<file path="src/rtl/unstriping_2lane_pkg.sv">
// Shared constants for the two-lane un-striper: default word width and
// per-lane FIFO depth, plus the lane index encoding used by the merge pointer.
package unstriping_2lane_pkg;

    localparam int unsigned WIDTH_DEF = 32;
    localparam int unsigned DEPTH_DEF = 4;

    localparam logic LANE0 = 1'b0;
    localparam logic LANE1 = 1'b1;

endpackage

</file>
<file path="src/rtl/unstriping_2lane_lane_fifo.sv">
// lane_fifo: per-lane word buffer absorbing lane skew and downstream stall.
// Ports:
//   clk_2f, reset   clock and synchronous active-high reset
//   push, wdata     write request and word; ignored when full unless popped
//   pop             read request; ignored when empty
//   rdata           head word (combinational from storage)
//   empty, full     occupancy flags derived from the count register
module lane_fifo
    import unstriping_2lane_pkg::*;
#(
    parameter int unsigned WIDTH = WIDTH_DEF,
    parameter int unsigned DEPTH = DEPTH_DEF
) (
    input  logic             clk_2f,
    input  logic             reset,
    input  logic             push,
    input  logic             pop,
    input  logic [WIDTH-1:0] wdata,
    output logic [WIDTH-1:0] rdata,
    output logic             empty,
    output logic             full
);

    localparam int unsigned PW = $clog2(DEPTH);
    localparam int unsigned CW = PW + 1;

    logic [WIDTH-1:0] mem_q [DEPTH];
    logic [PW-1:0]    wr_ptr_q, wr_ptr_d;
    logic [PW-1:0]    rd_ptr_q, rd_ptr_d;
    logic [CW-1:0]    count_q, count_d;
    logic             do_push, do_pop;

    assign empty   = (count_q == '0);
    assign full    = (count_q == CW'(DEPTH));
    assign rdata   = mem_q[rd_ptr_q];

    // A same-edge pop frees a slot, so a full FIFO still takes the push.
    assign do_pop  = pop && !empty;
    assign do_push = push && (!full || do_pop);

    // Pointer and count update; DEPTH is a power of two so pointers wrap naturally.
    always_comb begin
        wr_ptr_d = wr_ptr_q;
        rd_ptr_d = rd_ptr_q;
        count_d  = count_q;
        if (do_push) wr_ptr_d = wr_ptr_q + PW'(1);
        if (do_pop)  rd_ptr_d = rd_ptr_q + PW'(1);
        case ({do_push, do_pop})
            2'b10:   count_d = count_q + CW'(1);
            2'b01:   count_d = count_q - CW'(1);
            default: count_d = count_q;
        endcase
    end

    always_ff @(posedge clk_2f) begin
        if (reset) begin
            wr_ptr_q <= '0;
            rd_ptr_q <= '0;
            count_q  <= '0;
        end else begin
            wr_ptr_q <= wr_ptr_d;
            rd_ptr_q <= rd_ptr_d;
            count_q  <= count_d;
        end
    end

    // Storage needs no reset: occupancy is governed by the count.
    always_ff @(posedge clk_2f) begin
        if (do_push) mem_q[wr_ptr_q] <= wdata;
    end

endmodule

</file>
<file path="src/rtl/unstriping_2lane.sv">
// unstriping_2lane: merges two independently arriving lanes back into one
// ordered stream, strictly alternating lane 0, lane 1, lane 0, ...
// Ports:
//   clk_2f, reset        clock and synchronous active-high reset
//   lane_0/valid_0       lane 0 word and strobe
//   lane_1/valid_1       lane 1 word and strobe
//   ready_in             downstream accepts data_out this cycle
//   data_out/valid_out   registered merged word and its valid
//   next_lane            lane the merger pops next
//   err_overflow         sticky: a word was dropped on a full lane FIFO
module unstriping_2lane
    import unstriping_2lane_pkg::*;
#(
    parameter int unsigned WIDTH = WIDTH_DEF,
    parameter int unsigned DEPTH = DEPTH_DEF
) (
    input  logic             clk_2f,
    input  logic             reset,
    input  logic [WIDTH-1:0] lane_0,
    input  logic             valid_0,
    input  logic [WIDTH-1:0] lane_1,
    input  logic             valid_1,
    input  logic             ready_in,
    output logic [WIDTH-1:0] data_out,
    output logic             valid_out,
    output logic             next_lane,
    output logic             err_overflow
);

    logic [WIDTH-1:0] data_q, data_d;
    logic             valid_q, valid_d;
    logic             next_lane_q, next_lane_d;
    logic             err_q, err_d;

    logic [WIDTH-1:0] rdata_0, rdata_1;
    logic             empty_0, empty_1, full_0, full_1;
    logic             pop_0, pop_1;
    logic             out_free_c, head_empty_c, drop_c;
    logic [WIDTH-1:0] head_data_c;

    lane_fifo #(.WIDTH(WIDTH), .DEPTH(DEPTH)) u_fifo_0 (
        .clk_2f (clk_2f),
        .reset  (reset),
        .push   (valid_0),
        .pop    (pop_0),
        .wdata  (lane_0),
        .rdata  (rdata_0),
        .empty  (empty_0),
        .full   (full_0)
    );

    lane_fifo #(.WIDTH(WIDTH), .DEPTH(DEPTH)) u_fifo_1 (
        .clk_2f (clk_2f),
        .reset  (reset),
        .push   (valid_1),
        .pop    (pop_1),
        .wdata  (lane_1),
        .rdata  (rdata_1),
        .empty  (empty_1),
        .full   (full_1)
    );

    // Output register may load when empty or being drained this edge.
    assign out_free_c   = !valid_q || ready_in;
    assign head_empty_c = (next_lane_q == LANE0) ? empty_0 : empty_1;
    assign head_data_c  = (next_lane_q == LANE0) ? rdata_0 : rdata_1;

    // Only the lane named by the merge pointer is ever popped.
    assign pop_0 = out_free_c && (next_lane_q == LANE0) && !empty_0;
    assign pop_1 = out_free_c && (next_lane_q == LANE1) && !empty_1;

    assign drop_c = (valid_0 && full_0 && !pop_0) || (valid_1 && full_1 && !pop_1);

    // Output register, merge pointer and sticky error next-state.
    always_comb begin
        data_d      = data_q;
        valid_d     = valid_q;
        next_lane_d = next_lane_q;
        err_d       = err_q || drop_c;
        if (out_free_c) begin
            if (!head_empty_c) begin
                data_d      = head_data_c;
                valid_d     = 1'b1;
                next_lane_d = ~next_lane_q;
            end else begin
                valid_d     = 1'b0;
            end
        end
    end

    always_ff @(posedge clk_2f) begin
        if (reset) begin
            data_q      <= '0;
            valid_q     <= 1'b0;
            next_lane_q <= LANE0;
            err_q       <= 1'b0;
        end else begin
            data_q      <= data_d;
            valid_q     <= valid_d;
            next_lane_q <= next_lane_d;
            err_q       <= err_d;
        end
    end

    assign data_out     = data_q;
    assign valid_out    = valid_q;
    assign next_lane    = next_lane_q;
    assign err_overflow = err_q;

endmodule
</file>
<file path="config.mk">
export PLATFORM = ihp-sg13g2
export DESIGN_NAME = unstriping_2lane
export DESIGN_NICKNAME = d
export VERILOG_FILES = /design/src/rtl/unstriping_2lane_pkg.sv /design/src/rtl/unstriping_2lane_lane_fifo.sv /design/src/rtl/unstriping_2lane.sv
export SDC_FILE = /design/constraint.sdc
export NUM_CORES = 1
export LEC_CHECK = 0
export BUFFER_PORTS_ARGS = -buffer_cell sg13g2_buf_2
export CAP_MARGIN = 20
export CORE_UTILIZATION = 59
export DETAILED_ROUTE_END_ITERATION = 12
export GPL_TIMING_DRIVEN = 0
export HOLD_SLACK_MARGIN = 0.03
export PLACE_DENSITY = 0.82
export SLEW_MARGIN = 25
export SYNTH_ARGS = -nofsm -noshare
export SYNTH_HDL_FRONTEND = slang
export SYNTH_SLANG_ARGS = --single-unit
</file>
<file path="constraint.sdc">
create_clock -name clk_2f -period 1.4 [get_ports clk_2f]
set_clock_uncertainty 0.1 [all_clocks]
set_input_delay 0.07 -clock clk_2f [delete_from_list [all_inputs] [get_ports clk_2f]]
set_output_delay 0.07 -clock clk_2f [all_outputs]
set_load 0.03 [all_outputs]
</file>
==> results.ini, run 1 <==
[cells_and_area]
drive_gt1_share_pct=18.7
fin_cells=1566
final_area_mm2=0.0344
nNetsFinal=1635
fin_util_pct=81.3
antenna_cells=0
syn2layout_area_growth_pct=35.0

[timing]
rsz0062_at_grt=yes
setup_viol=67
slew_violations=0
slew_headroom_pct=91.2
clock.fmax_mhz=701
hold_viol=0
hold_ws_ns=0.135
period_share_pct=102
fin_crit_ns=1.43
drv_fanout=0
layout_setup_ws_ns=-0.0274
tightest_slew_ns=0.221

[synthesis]
synth_ff_type=dfrbpq_1
synth.distinct_cells=35
synth_area_leaders=dfrbpq_1 59%, mux2_1 18%, mux4_1 9.6%
ys_seq_area_share_pct=59.4
yosysMostFrequentCell=dfrbpq_1
synth_common_cells=309 x dfrbpq_1, 257 x mux2_1, 64 x mux4_1
synth.avg_cell_area_um2=27.2
ys_warn_count=1
synth_cells=936
synth_area_mm2=0.0255
yosysTopAreaCellShare_pct=59.4
yosys.area.top_type=dfrbpq_1
synth_seq_cells=309

[grt]
grt_pass1_vias=9720
grt_pass1_wl_um=71800
grt_usage_pct=10.6
grt_max_degree=9
overflow=0
antenna_found_initial=0

[worst_setup_path]
cp.arrival_ns=1.51
path_max_fanout=8
r2r_cells=14
r2r-start=next_lane
crit_buf_inv=7
rr_endpoint=u_fifo_1.count_q[0]
crit_family=buffers and inverters
max_stage_delay_ns=0.37
endpoint_kind=register
cp.required_ns=1.48
path_class=in2reg
crit_chain=dlygate4sd3_1 -> buf_4 -> buf_1 -> o21ai_1 -> buf_4 -> nor3_2 -> buf_8 -> buf_16 -> buf_16 -> mux2_1
critPathLaunchType=input pin
cpMaxStageDelayCell=dlygate4sd3_1
reg2reg_slack_ns=-0.02

[clocking]
root_buffer=buf_8
cts.clk_slew.worst_paths_ns=0.03
clock_sinks=309
cts_buffers=48
cts_tree=built
clock_latency_ns=0.31
clockBufferDepth=3
htreeDepth=3

[drt]
wirelength_um=52200
wire_per_inst_um=33.3
vias=9346
drc_errors=0
via_per_inst=5.97
ant_nets=0
drt_iter0_drc=756
first_pass_iters=4

[power_and_ir_drop]
p_per_area_mw_per_mm2=836
leakagePower_nw=864
power_mw=28.8
peakVddDrop_v=0.0243

[die]
coreArea_mm2=0.0423
die_area_mm2=0.0590
die_h_um=243
ioPinCount=104
initial_utilization_pct=60.2
die_w_um=243
rows=54
taps=0

[min_path]
hp-class=in2reg
hold_start=ready_in
min_to=err_overflow
whs_path_depth=6

[place]
placed_cells=1401
detailed_place_hpwl_um=34200
placed_area_mm2=0.0291
portBuffers=100
gp_congestion=0.505

[outcome]
violations=setup timing
status=finished with violations

[job]
maxCapViolCount=0

==> cell type report <==
class                           instances  area (µm²)
Fill cell                            1258        7910
Timing Repair Buffer                  280        4250
Inverter                               38         207
Buffer                                 66        1310
Multi-Input combinational cell        514        9210
Clock buffer                           50        2050
Tie cell                              309        2240
Sequential cell                       309       15200
==> worst register-to-register path: cells and delay by family (launching register included) <==
kind | cells | stage delay (ns)
buffers and inverters | 10 | 0.65
DFF | 1 | 0.20
and+or+nand+nor | 2 | 0.16
AOI/OAI and AO/OA | 1 | 0.09
xor gates and xnor gates | 1 | 0.09
==> worst max-delay path by stage <==
stage	start	endpoint	slack (ns)	cells after the start
floorplan	valid_out	u_fifo_1.mem_q[3][10]	0.004	8
global placement	next_lane	u_fifo_1.mem_q[3][20]	-0.09	7
detailed placement	next_lane	u_fifo_1.mem_q[3][8]	-0.55	9
CTS	u_fifo_1.count_q[0]	u_fifo_1.mem_q[1][20]	0.0002	10
global route	u_fifo_0.count_q[2]	u_fifo_0.mem_q[3][20]	-0.1	10
finish	valid_1	u_fifo_1.mem_q[2][3]	-0.03	10
==> power by group <==
part / switching [mW] / internal [mW]
Sequential: 0.979 / 15.3
Clock: 2.55 / 4.66
Combinational: 2.16 / 3.12
Total: 5.69 / 23.1
==> per-layer routing <==
| metal | global-route usage [%] | wire (µm) | part of all wire, % | vias up |
|---|---|---|---|---|
| Metal5 | 0 | 0 | 0 | - |
| Metal4 | 0.341 | 1790 | 3.4 | 0 |
| Metal3 | 16.5 | 21000 | 40 | 226 |
| Metal2 | 26.6 | 29500 | 56 | 4405 |
| Metal1 | - | - | - | 4715 |
==> cells by family after synthesis <==
logic type / share of synthesized area (%)
muxes: 27.9
DFF: 59.4
buffers and inverters: 4.75
and+or+nand+nor: 3.69
AOI/OAI and AO/OA: 3.75
xor gates and xnor gates: 0.569
other: 0.0285
==> per-stage QoR <==
stage,setup WS [ns],TNS (ns)
after floorplan,0.00407,0
after global placement,-0.0884,-9.96
after detailed placement,-0.553,-91.19
after CTS,0.000171,0
after global routing,-0.0956,-8.14
final,-0.0274,-0.582
==> state kept, by name, indices dropped and copies added (netlist names), 3 cells and up, named ones only <==
signal / cells
u_fifo_0.count_q: 3
data_out: 32
u_fifo_0.mem_q: 128
u_fifo_1.count_q: 3
u_fifo_1.mem_q: 128
==> cells in the final DEF, fill, tap and decap left out, drive strengths merged <==
cell and count:
buf 327, tiehi 309, dfrbpq 309, mux2 257, dlygate4sd3 69, mux4 64, a21oi 45, nand2b 39
inv 38, a221oi 31, nor2 18, nor3 11, o21ai 8, xnor2 7, nand3 5, nor2b 5
or3 3, xor2 3, nor4 3, nand2 3, and2 3, or2 2, a21o 2, nand3b 1
or4 1, and3 1, nand4 1, and4 1
==> what timing repair did <==
item                                    in CTS  in global routing
endpoints found under the hold margin      270                  0
gates cloned                                 0                  0
pin swaps                                   16                 18
endpoints found under the setup margin     273                231
gates resized for setup                    139                 72
hold buffers                                69                  0
setup buffers                               25                 30
(Power assumes the default switching activity.)
==> run 2, diff against run 1 <==
--- a/config.mk
+++ b/config.mk
@@ -9,3 +9,3 @@
 export CAP_MARGIN = 20
-export CORE_UTILIZATION = 59
+export CORE_UTILIZATION = 53
 export DETAILED_ROUTE_END_ITERATION = 12
@@ -13,3 +13,3 @@
 export HOLD_SLACK_MARGIN = 0.03
-export PLACE_DENSITY = 0.82
+export PLACE_DENSITY = 0.74
 export SLEW_MARGIN = 25
@@ -18 +18,2 @@
 export SYNTH_SLANG_ARGS = --single-unit
+export TNS_END_PERCENT = 10
==> constraint.sdc (replaced) <==
create_clock -name clk_2f -period 1.4 [get_ports clk_2f]
set_clock_uncertainty 0.1 [all_clocks]
set_input_delay 0.14 -clock clk_2f [delete_from_list [all_inputs] [get_ports clk_2f]]
set_output_delay 0.14 -clock clk_2f [all_outputs]
set_load 0.03 [all_outputs]
==> results.ini, run 2 (synthesis gave the netlist of run 1 again) <==
[timing]
hold_viol=0  ; unchanged
slew_violations=0  ; unchanged
hold_ws_ns=0.0597  ; -0.0749 ns
slew_headroom_pct=90.4  ; -0.81 points
layout_setup_ws_ns=0.00780  ; +0.0352 ns
clock.fmax_mhz=718  ; +2.5%
rsz0062_at_grt=yes
fin_crit_ns=1.39  ; -0.0352 ns
drv_fanout=0  ; unchanged
period_share_pct=99.4  ; -2.5 points
setup_viol=0  ; -100%
tightest_slew_ns=0.241  ; +0.0203 ns

[die]
coreArea_mm2=0.0472  ; +11%
rows=57  ; +5.6%
ioPinCount=104  ; unchanged
die_area_mm2=0.0647  ; +9.7%
taps=0  ; unchanged
die_h_um=254  ; +4.7%
die_w_um=254  ; +4.7%
initial_utilization_pct=54.1  ; -6.2 points

[cells_and_area]
fill_cells=1826  ; +45%
nNetsFinal=1629  ; -0.37%
final_cell_mix=309 x tiehi, 302 x dfrbpq_1, 257 x mux2_1
drive_gt1_share_pct=18.9  ; +0.20 points
regArea_mm2=0.0152  ; about the same
layout_commonest_cell=tiehi
antenna_cells=0  ; unchanged
syn2layout_area_growth_pct=33.8
final_area_mm2=0.0341  ; -0.85%
multi_input_area_mm2=0.00921  ; unchanged
fin_cells=1560  ; -0.38%

[worst_setup_path]
cp.arrival_ns=1.44  ; -0.07 ns
crit_chain=buf_8 -> buf_16 -> nand3_1 -> nor2b_2 -> buf_8 -> buf_16 -> buf_8 -> buf_16 -> a221oi_1
endpoint_kind=register
max_stage_delay_ns=0.19  ; -0.18 ns
critPathLaunchType=register
crit_buf_inv=6  ; -1
path_class=reg2reg
crit_family=buffers and inverters
cpMaxStageDelayCell=dfrbpq_2
r2r-start=next_lane
startpoint=next_lane
cp.required_ns=1.45  ; -0.03 ns
path_max_fanout=8  ; unchanged

[power_and_ir_drop]
p_per_area_mw_per_mm2=834  ; -0.28%
peakVddDrop_v=0.0126  ; -48%
power_mw=28.4  ; -1.1%
leakagePower_nw=1140  ; +32%

[grt]
grt_pass1_wl_um=70500  ; -1.8%
grt_usage_pct=9.39  ; -1.2 points
grt_pass1_vias=9612  ; -1.1%
overflow=0  ; unchanged
grt_max_degree=11  ; +2
antenna_found_initial=0  ; unchanged

[drt]
wire_per_inst_um=30.1  ; -9.7%
ant_nets=0  ; unchanged
drt_iter0_drc=427  ; -44%
wirelength_um=47000  ; -10%
via_per_inst=5.66  ; -5.2%
drc_errors=0  ; unchanged
first_pass_iters=4  ; unchanged
vias=8830  ; -5.5%

[clocking]
clockBufferDepth=3  ; unchanged
clock_latency_ns=0.31  ; about the same
cts_tree=built
cts.clk_slew.worst_paths_ns=0.03  ; about the same
root_buffer=buf_8
clock_sinks=309  ; unchanged
cts_buffers=48  ; unchanged
htreeDepth=3  ; unchanged

[place]
portBuffers=100  ; unchanged
gp_congestion=0.496  ; -1.9%
placed_area_mm2=0.0290  ; about the same
placed_cells=1400  ; -0.071%
pre_cts_ws_ns=-0.552  ; +0.000411 ns
detailed_place_hpwl_um=34400  ; +0.62%

[job]
maxCapViolCount=0  ; unchanged

[min_path]
hold_start=ready_in
hp-class=in2reg

[outcome]
status=completed

==> run 2: final timing paths <==
check / end / slack (ns) / cells after the start
max: data_out[25] / 0.008 / 9
min: valid_out / 0.06 / 4
max reg2reg: data_out[25] / 0.008 / 9
min reg2reg: data_out[4] / 0.20 / 2
==> run 2: final cells by class <==
class,instances,area share [%]
Inverter,38,0.606
Multi-Input combinational cell,514,27.0
Buffer,68,3.32
Timing Repair Buffer,272,12.1
Sequential cell,309,44.4
Tie cell,309,6.57
Clock buffer,50,6.01
==> run 2: metal layers <==
metal | wire [µm] | global-route usage (%) | vias to the layer above
Metal1 | - | - | 4697
Metal2 | 26200 | 23.5 | 4017
Metal3 | 20000 | 14.9 | 116
Metal4 | 688 | 0 | 0
Metal5 | 0 | 0 | -
==> run 2: per-stage QoR <==
step           utilization [%]  TNS, ns
2_1_floorplan                -        0
3_3_place_gp              60.7   -16.61
3_5_place_dp              61.6   -90.83
4_1_cts                   70.2  -0.0235
5_1_grt                   72.4    -1.36
6_report                  72.4        0
==> run 2: power by group <==
| part | switching (mW) | internal, mW |
|---|---|---|
| registers | 0.884 | 15.3 |
| clock network | 2.52 | 4.66 |
| logic | 2.01 | 3.07 |
| total | 5.42 | 23.0 |
==> run 2: worst reg2reg max path, stage by stage (launching register included) <==
cell,delay (ns)
dfrbpq_2,0.19
buf_8,0.08
buf_16,0.07
nand3_1,0.15
nor2b_2,0.15
buf_8,0.09
buf_16,0.08
buf_8,0.08
buf_16,0.08
a221oi_1,0.17
==> run 2: repair_timing <==
action                     4_1_cts  5_1_grt
setup endpoints to repair      273      224
pin swaps                       13       17
hold buffers                    66        0
resized for setup              133       71
hold endpoints to repair       258        0
setup buffers                   24       25
==> run 3, diff against run 2 <==
--- a/constraint.sdc
+++ b/constraint.sdc
@@ -4,2 +4,2 @@
 set_output_delay 0.14 -clock clk_2f [all_outputs]
-set_load 0.03 [all_outputs]
+set_load 0.005 [all_outputs]
==> results.ini, run 3 (synthesis gave the netlist of run 1 again) <==
[cells_and_area]
layout_commonest_cell=tiehi
antenna_cells=0  ; unchanged
fill_cells=1822  ; -0.22%
nNetsFinal=1610  ; -1.2%
syn2layout_area_growth_pct=33.5
regArea_mm2=0.0152  ; unchanged
final_cell_mix=309 x tiehi, 302 x dfrbpq_1, 257 x mux2_1
drive_gt1_share_pct=18.8  ; -0.16 points
fin_util_pct=72.2  ; -0.16 points
multi_input_area_mm2=0.00921  ; about the same
final_area_mm2=0.0341  ; -0.22%

[timing]
drv_fanout=0  ; unchanged
hold_viol=0  ; unchanged
tightest_slew_ns=0.234  ; -0.00644 ns
period_share_pct=98.8  ; -0.63 points
clock.fmax_mhz=723  ; +0.63%
rsz0062_at_grt=yes
slew_headroom_pct=90.6  ; +0.26 points
slew_violations=0  ; unchanged
fin_crit_ns=1.38  ; -0.00877 ns
hold_ws_ns=0.0702  ; +0.0105 ns
setup_viol=0  ; unchanged

[die]
taps=0  ; unchanged
coreArea_mm2=0.0472  ; unchanged
die_w_um=254  ; unchanged
die_area_mm2=0.0647  ; unchanged
ioPinCount=104  ; unchanged
die_h_um=254  ; unchanged
rows=57  ; unchanged
initial_utilization_pct=54.1  ; unchanged

[clocking]
htreeDepth=3  ; unchanged
root_buffer=buf_8
cts.clk_slew.worst_paths_ns=0.03  ; about the same
cts_tree=built
cts_buffers=48  ; unchanged
clockBufferDepth=3  ; unchanged
clock_sinks=309  ; unchanged
clock_latency_ns=0.31  ; about the same

[power_and_ir_drop]
peakVddDrop_v=0.00725  ; -43%
leakagePower_nw=1150  ; +0.69%
p_per_area_mw_per_mm2=832  ; -0.19%
power_mw=28.3  ; -0.42%

[grt]
grt_usage_pct=9.40  ; +0.013 points
grt_pass1_vias=9535  ; -0.80%
grt_max_degree=9  ; -2
antenna_found_initial=0  ; unchanged
overflow=0  ; unchanged
grt_pass1_wl_um=70600  ; +0.13%

[outcome]
status=completed

[worst_setup_path]
reg2reg_slack_ns=0.02  ; about the same
path_class=reg2reg
cp.required_ns=1.49  ; +0.04 ns
critPathLaunchType=register
cp.arrival_ns=1.47  ; +0.03 ns
path_max_fanout=8  ; unchanged
r2r_cells=10  ; +1
endpoint_kind=register

[place]
placed_area_mm2=0.0291  ; about the same
detailed_place_hpwl_um=34200  ; -0.56%
gp_congestion=0.495  ; about the same
portBuffers=100  ; unchanged

[drt]
first_pass_iters=6  ; +2
ant_nets=0  ; unchanged
via_per_inst=5.67  ; +0.25%
wire_per_inst_um=30.4  ; +1.1%
wirelength_um=46900  ; -0.15%
drt_iter0_drc=361  ; -15%
drc_errors=0  ; unchanged
vias=8744  ; -0.97%

[min_path]
whs_path_depth=3  ; -1
hp-class=in2reg

[job]
maxCapViolCount=0  ; unchanged

-- run 3: changes by cell type in the layout (fill, tap and decap cells not counted), moves of 3 or more --
| cell | delta |
|---|---|
| buf_1 | -14 |
| buf_16 | +4 |
| buf_4 | -5 |
| buf_8 | -3 |
-- run 3: where the power goes --
part	internal (mW)	total (mW)	switching [mW]
logic	3.15	4.94	1.78
registers	15.3	16.2	0.925
clock network	4.66	7.18	2.52
total	23.1	28.3	5.22
-- run 3: layer usage --
layer / wire (µm) / vias up / track usage, %
Metal5: 0 / - / 0
Metal4: 577 / 0 / 0.127
Metal3: 20300 / 97 / 15.0
Metal2: 26000 / 3996 / 23.4
Metal1: - / 4651 / -
-- run 3: what timing repair did --
action	4_1_cts	5_1_grt
pin swaps	13	21
hold buffers	65	1
setup buffers	14	19
hold endpoints to repair	258	4
endpoints found under the setup margin	275	231
gates resized for setup	145	66
-- run 3: final cells by class --
class | instances | area share (%)
inverters | 38 | 0.607
tie cells | 309 | 6.59
clock buffers | 50 | 6.02
plain buffers | 65 | 3.46
flip-flops and latches | 309 | 44.5
multi-input cells | 514 | 27.0
repair buffers | 256 | 11.8
-- run 3: final timing paths --
check / from / to
max: next_lane / u_fifo_1.mem_q[2][3]
min: valid_0 / err_overflow
max reg2reg: next_lane / u_fifo_1.mem_q[2][3]
min reg2reg: data_out[7] / data_out[7]
-- run 3: worst max-delay path: stages (launching register included) --
cell      delay, ns
dfrbpq_2       0.19
buf_8          0.07
buf_16         0.07
and2_2         0.10
o21ai_1        0.07
buf_4          0.11
nor3_2         0.11
buf_8          0.12
buf_8          0.08
buf_16         0.08
mux2_1         0.17
-- run 3: through the flow --
stage	std cells	setup TNS (ns)	setup slack [ns]
2_1_floorplan	1244	0	0.0821
3_3_place_gp	1344	-17.71	-0.138
3_5_place_dp	1401	-98.46	-0.573
4_1_cts	1527	-0.345	-0.0185
5_1_grt	1541	-4.80	-0.0576
6_report	1541	0	0.0166
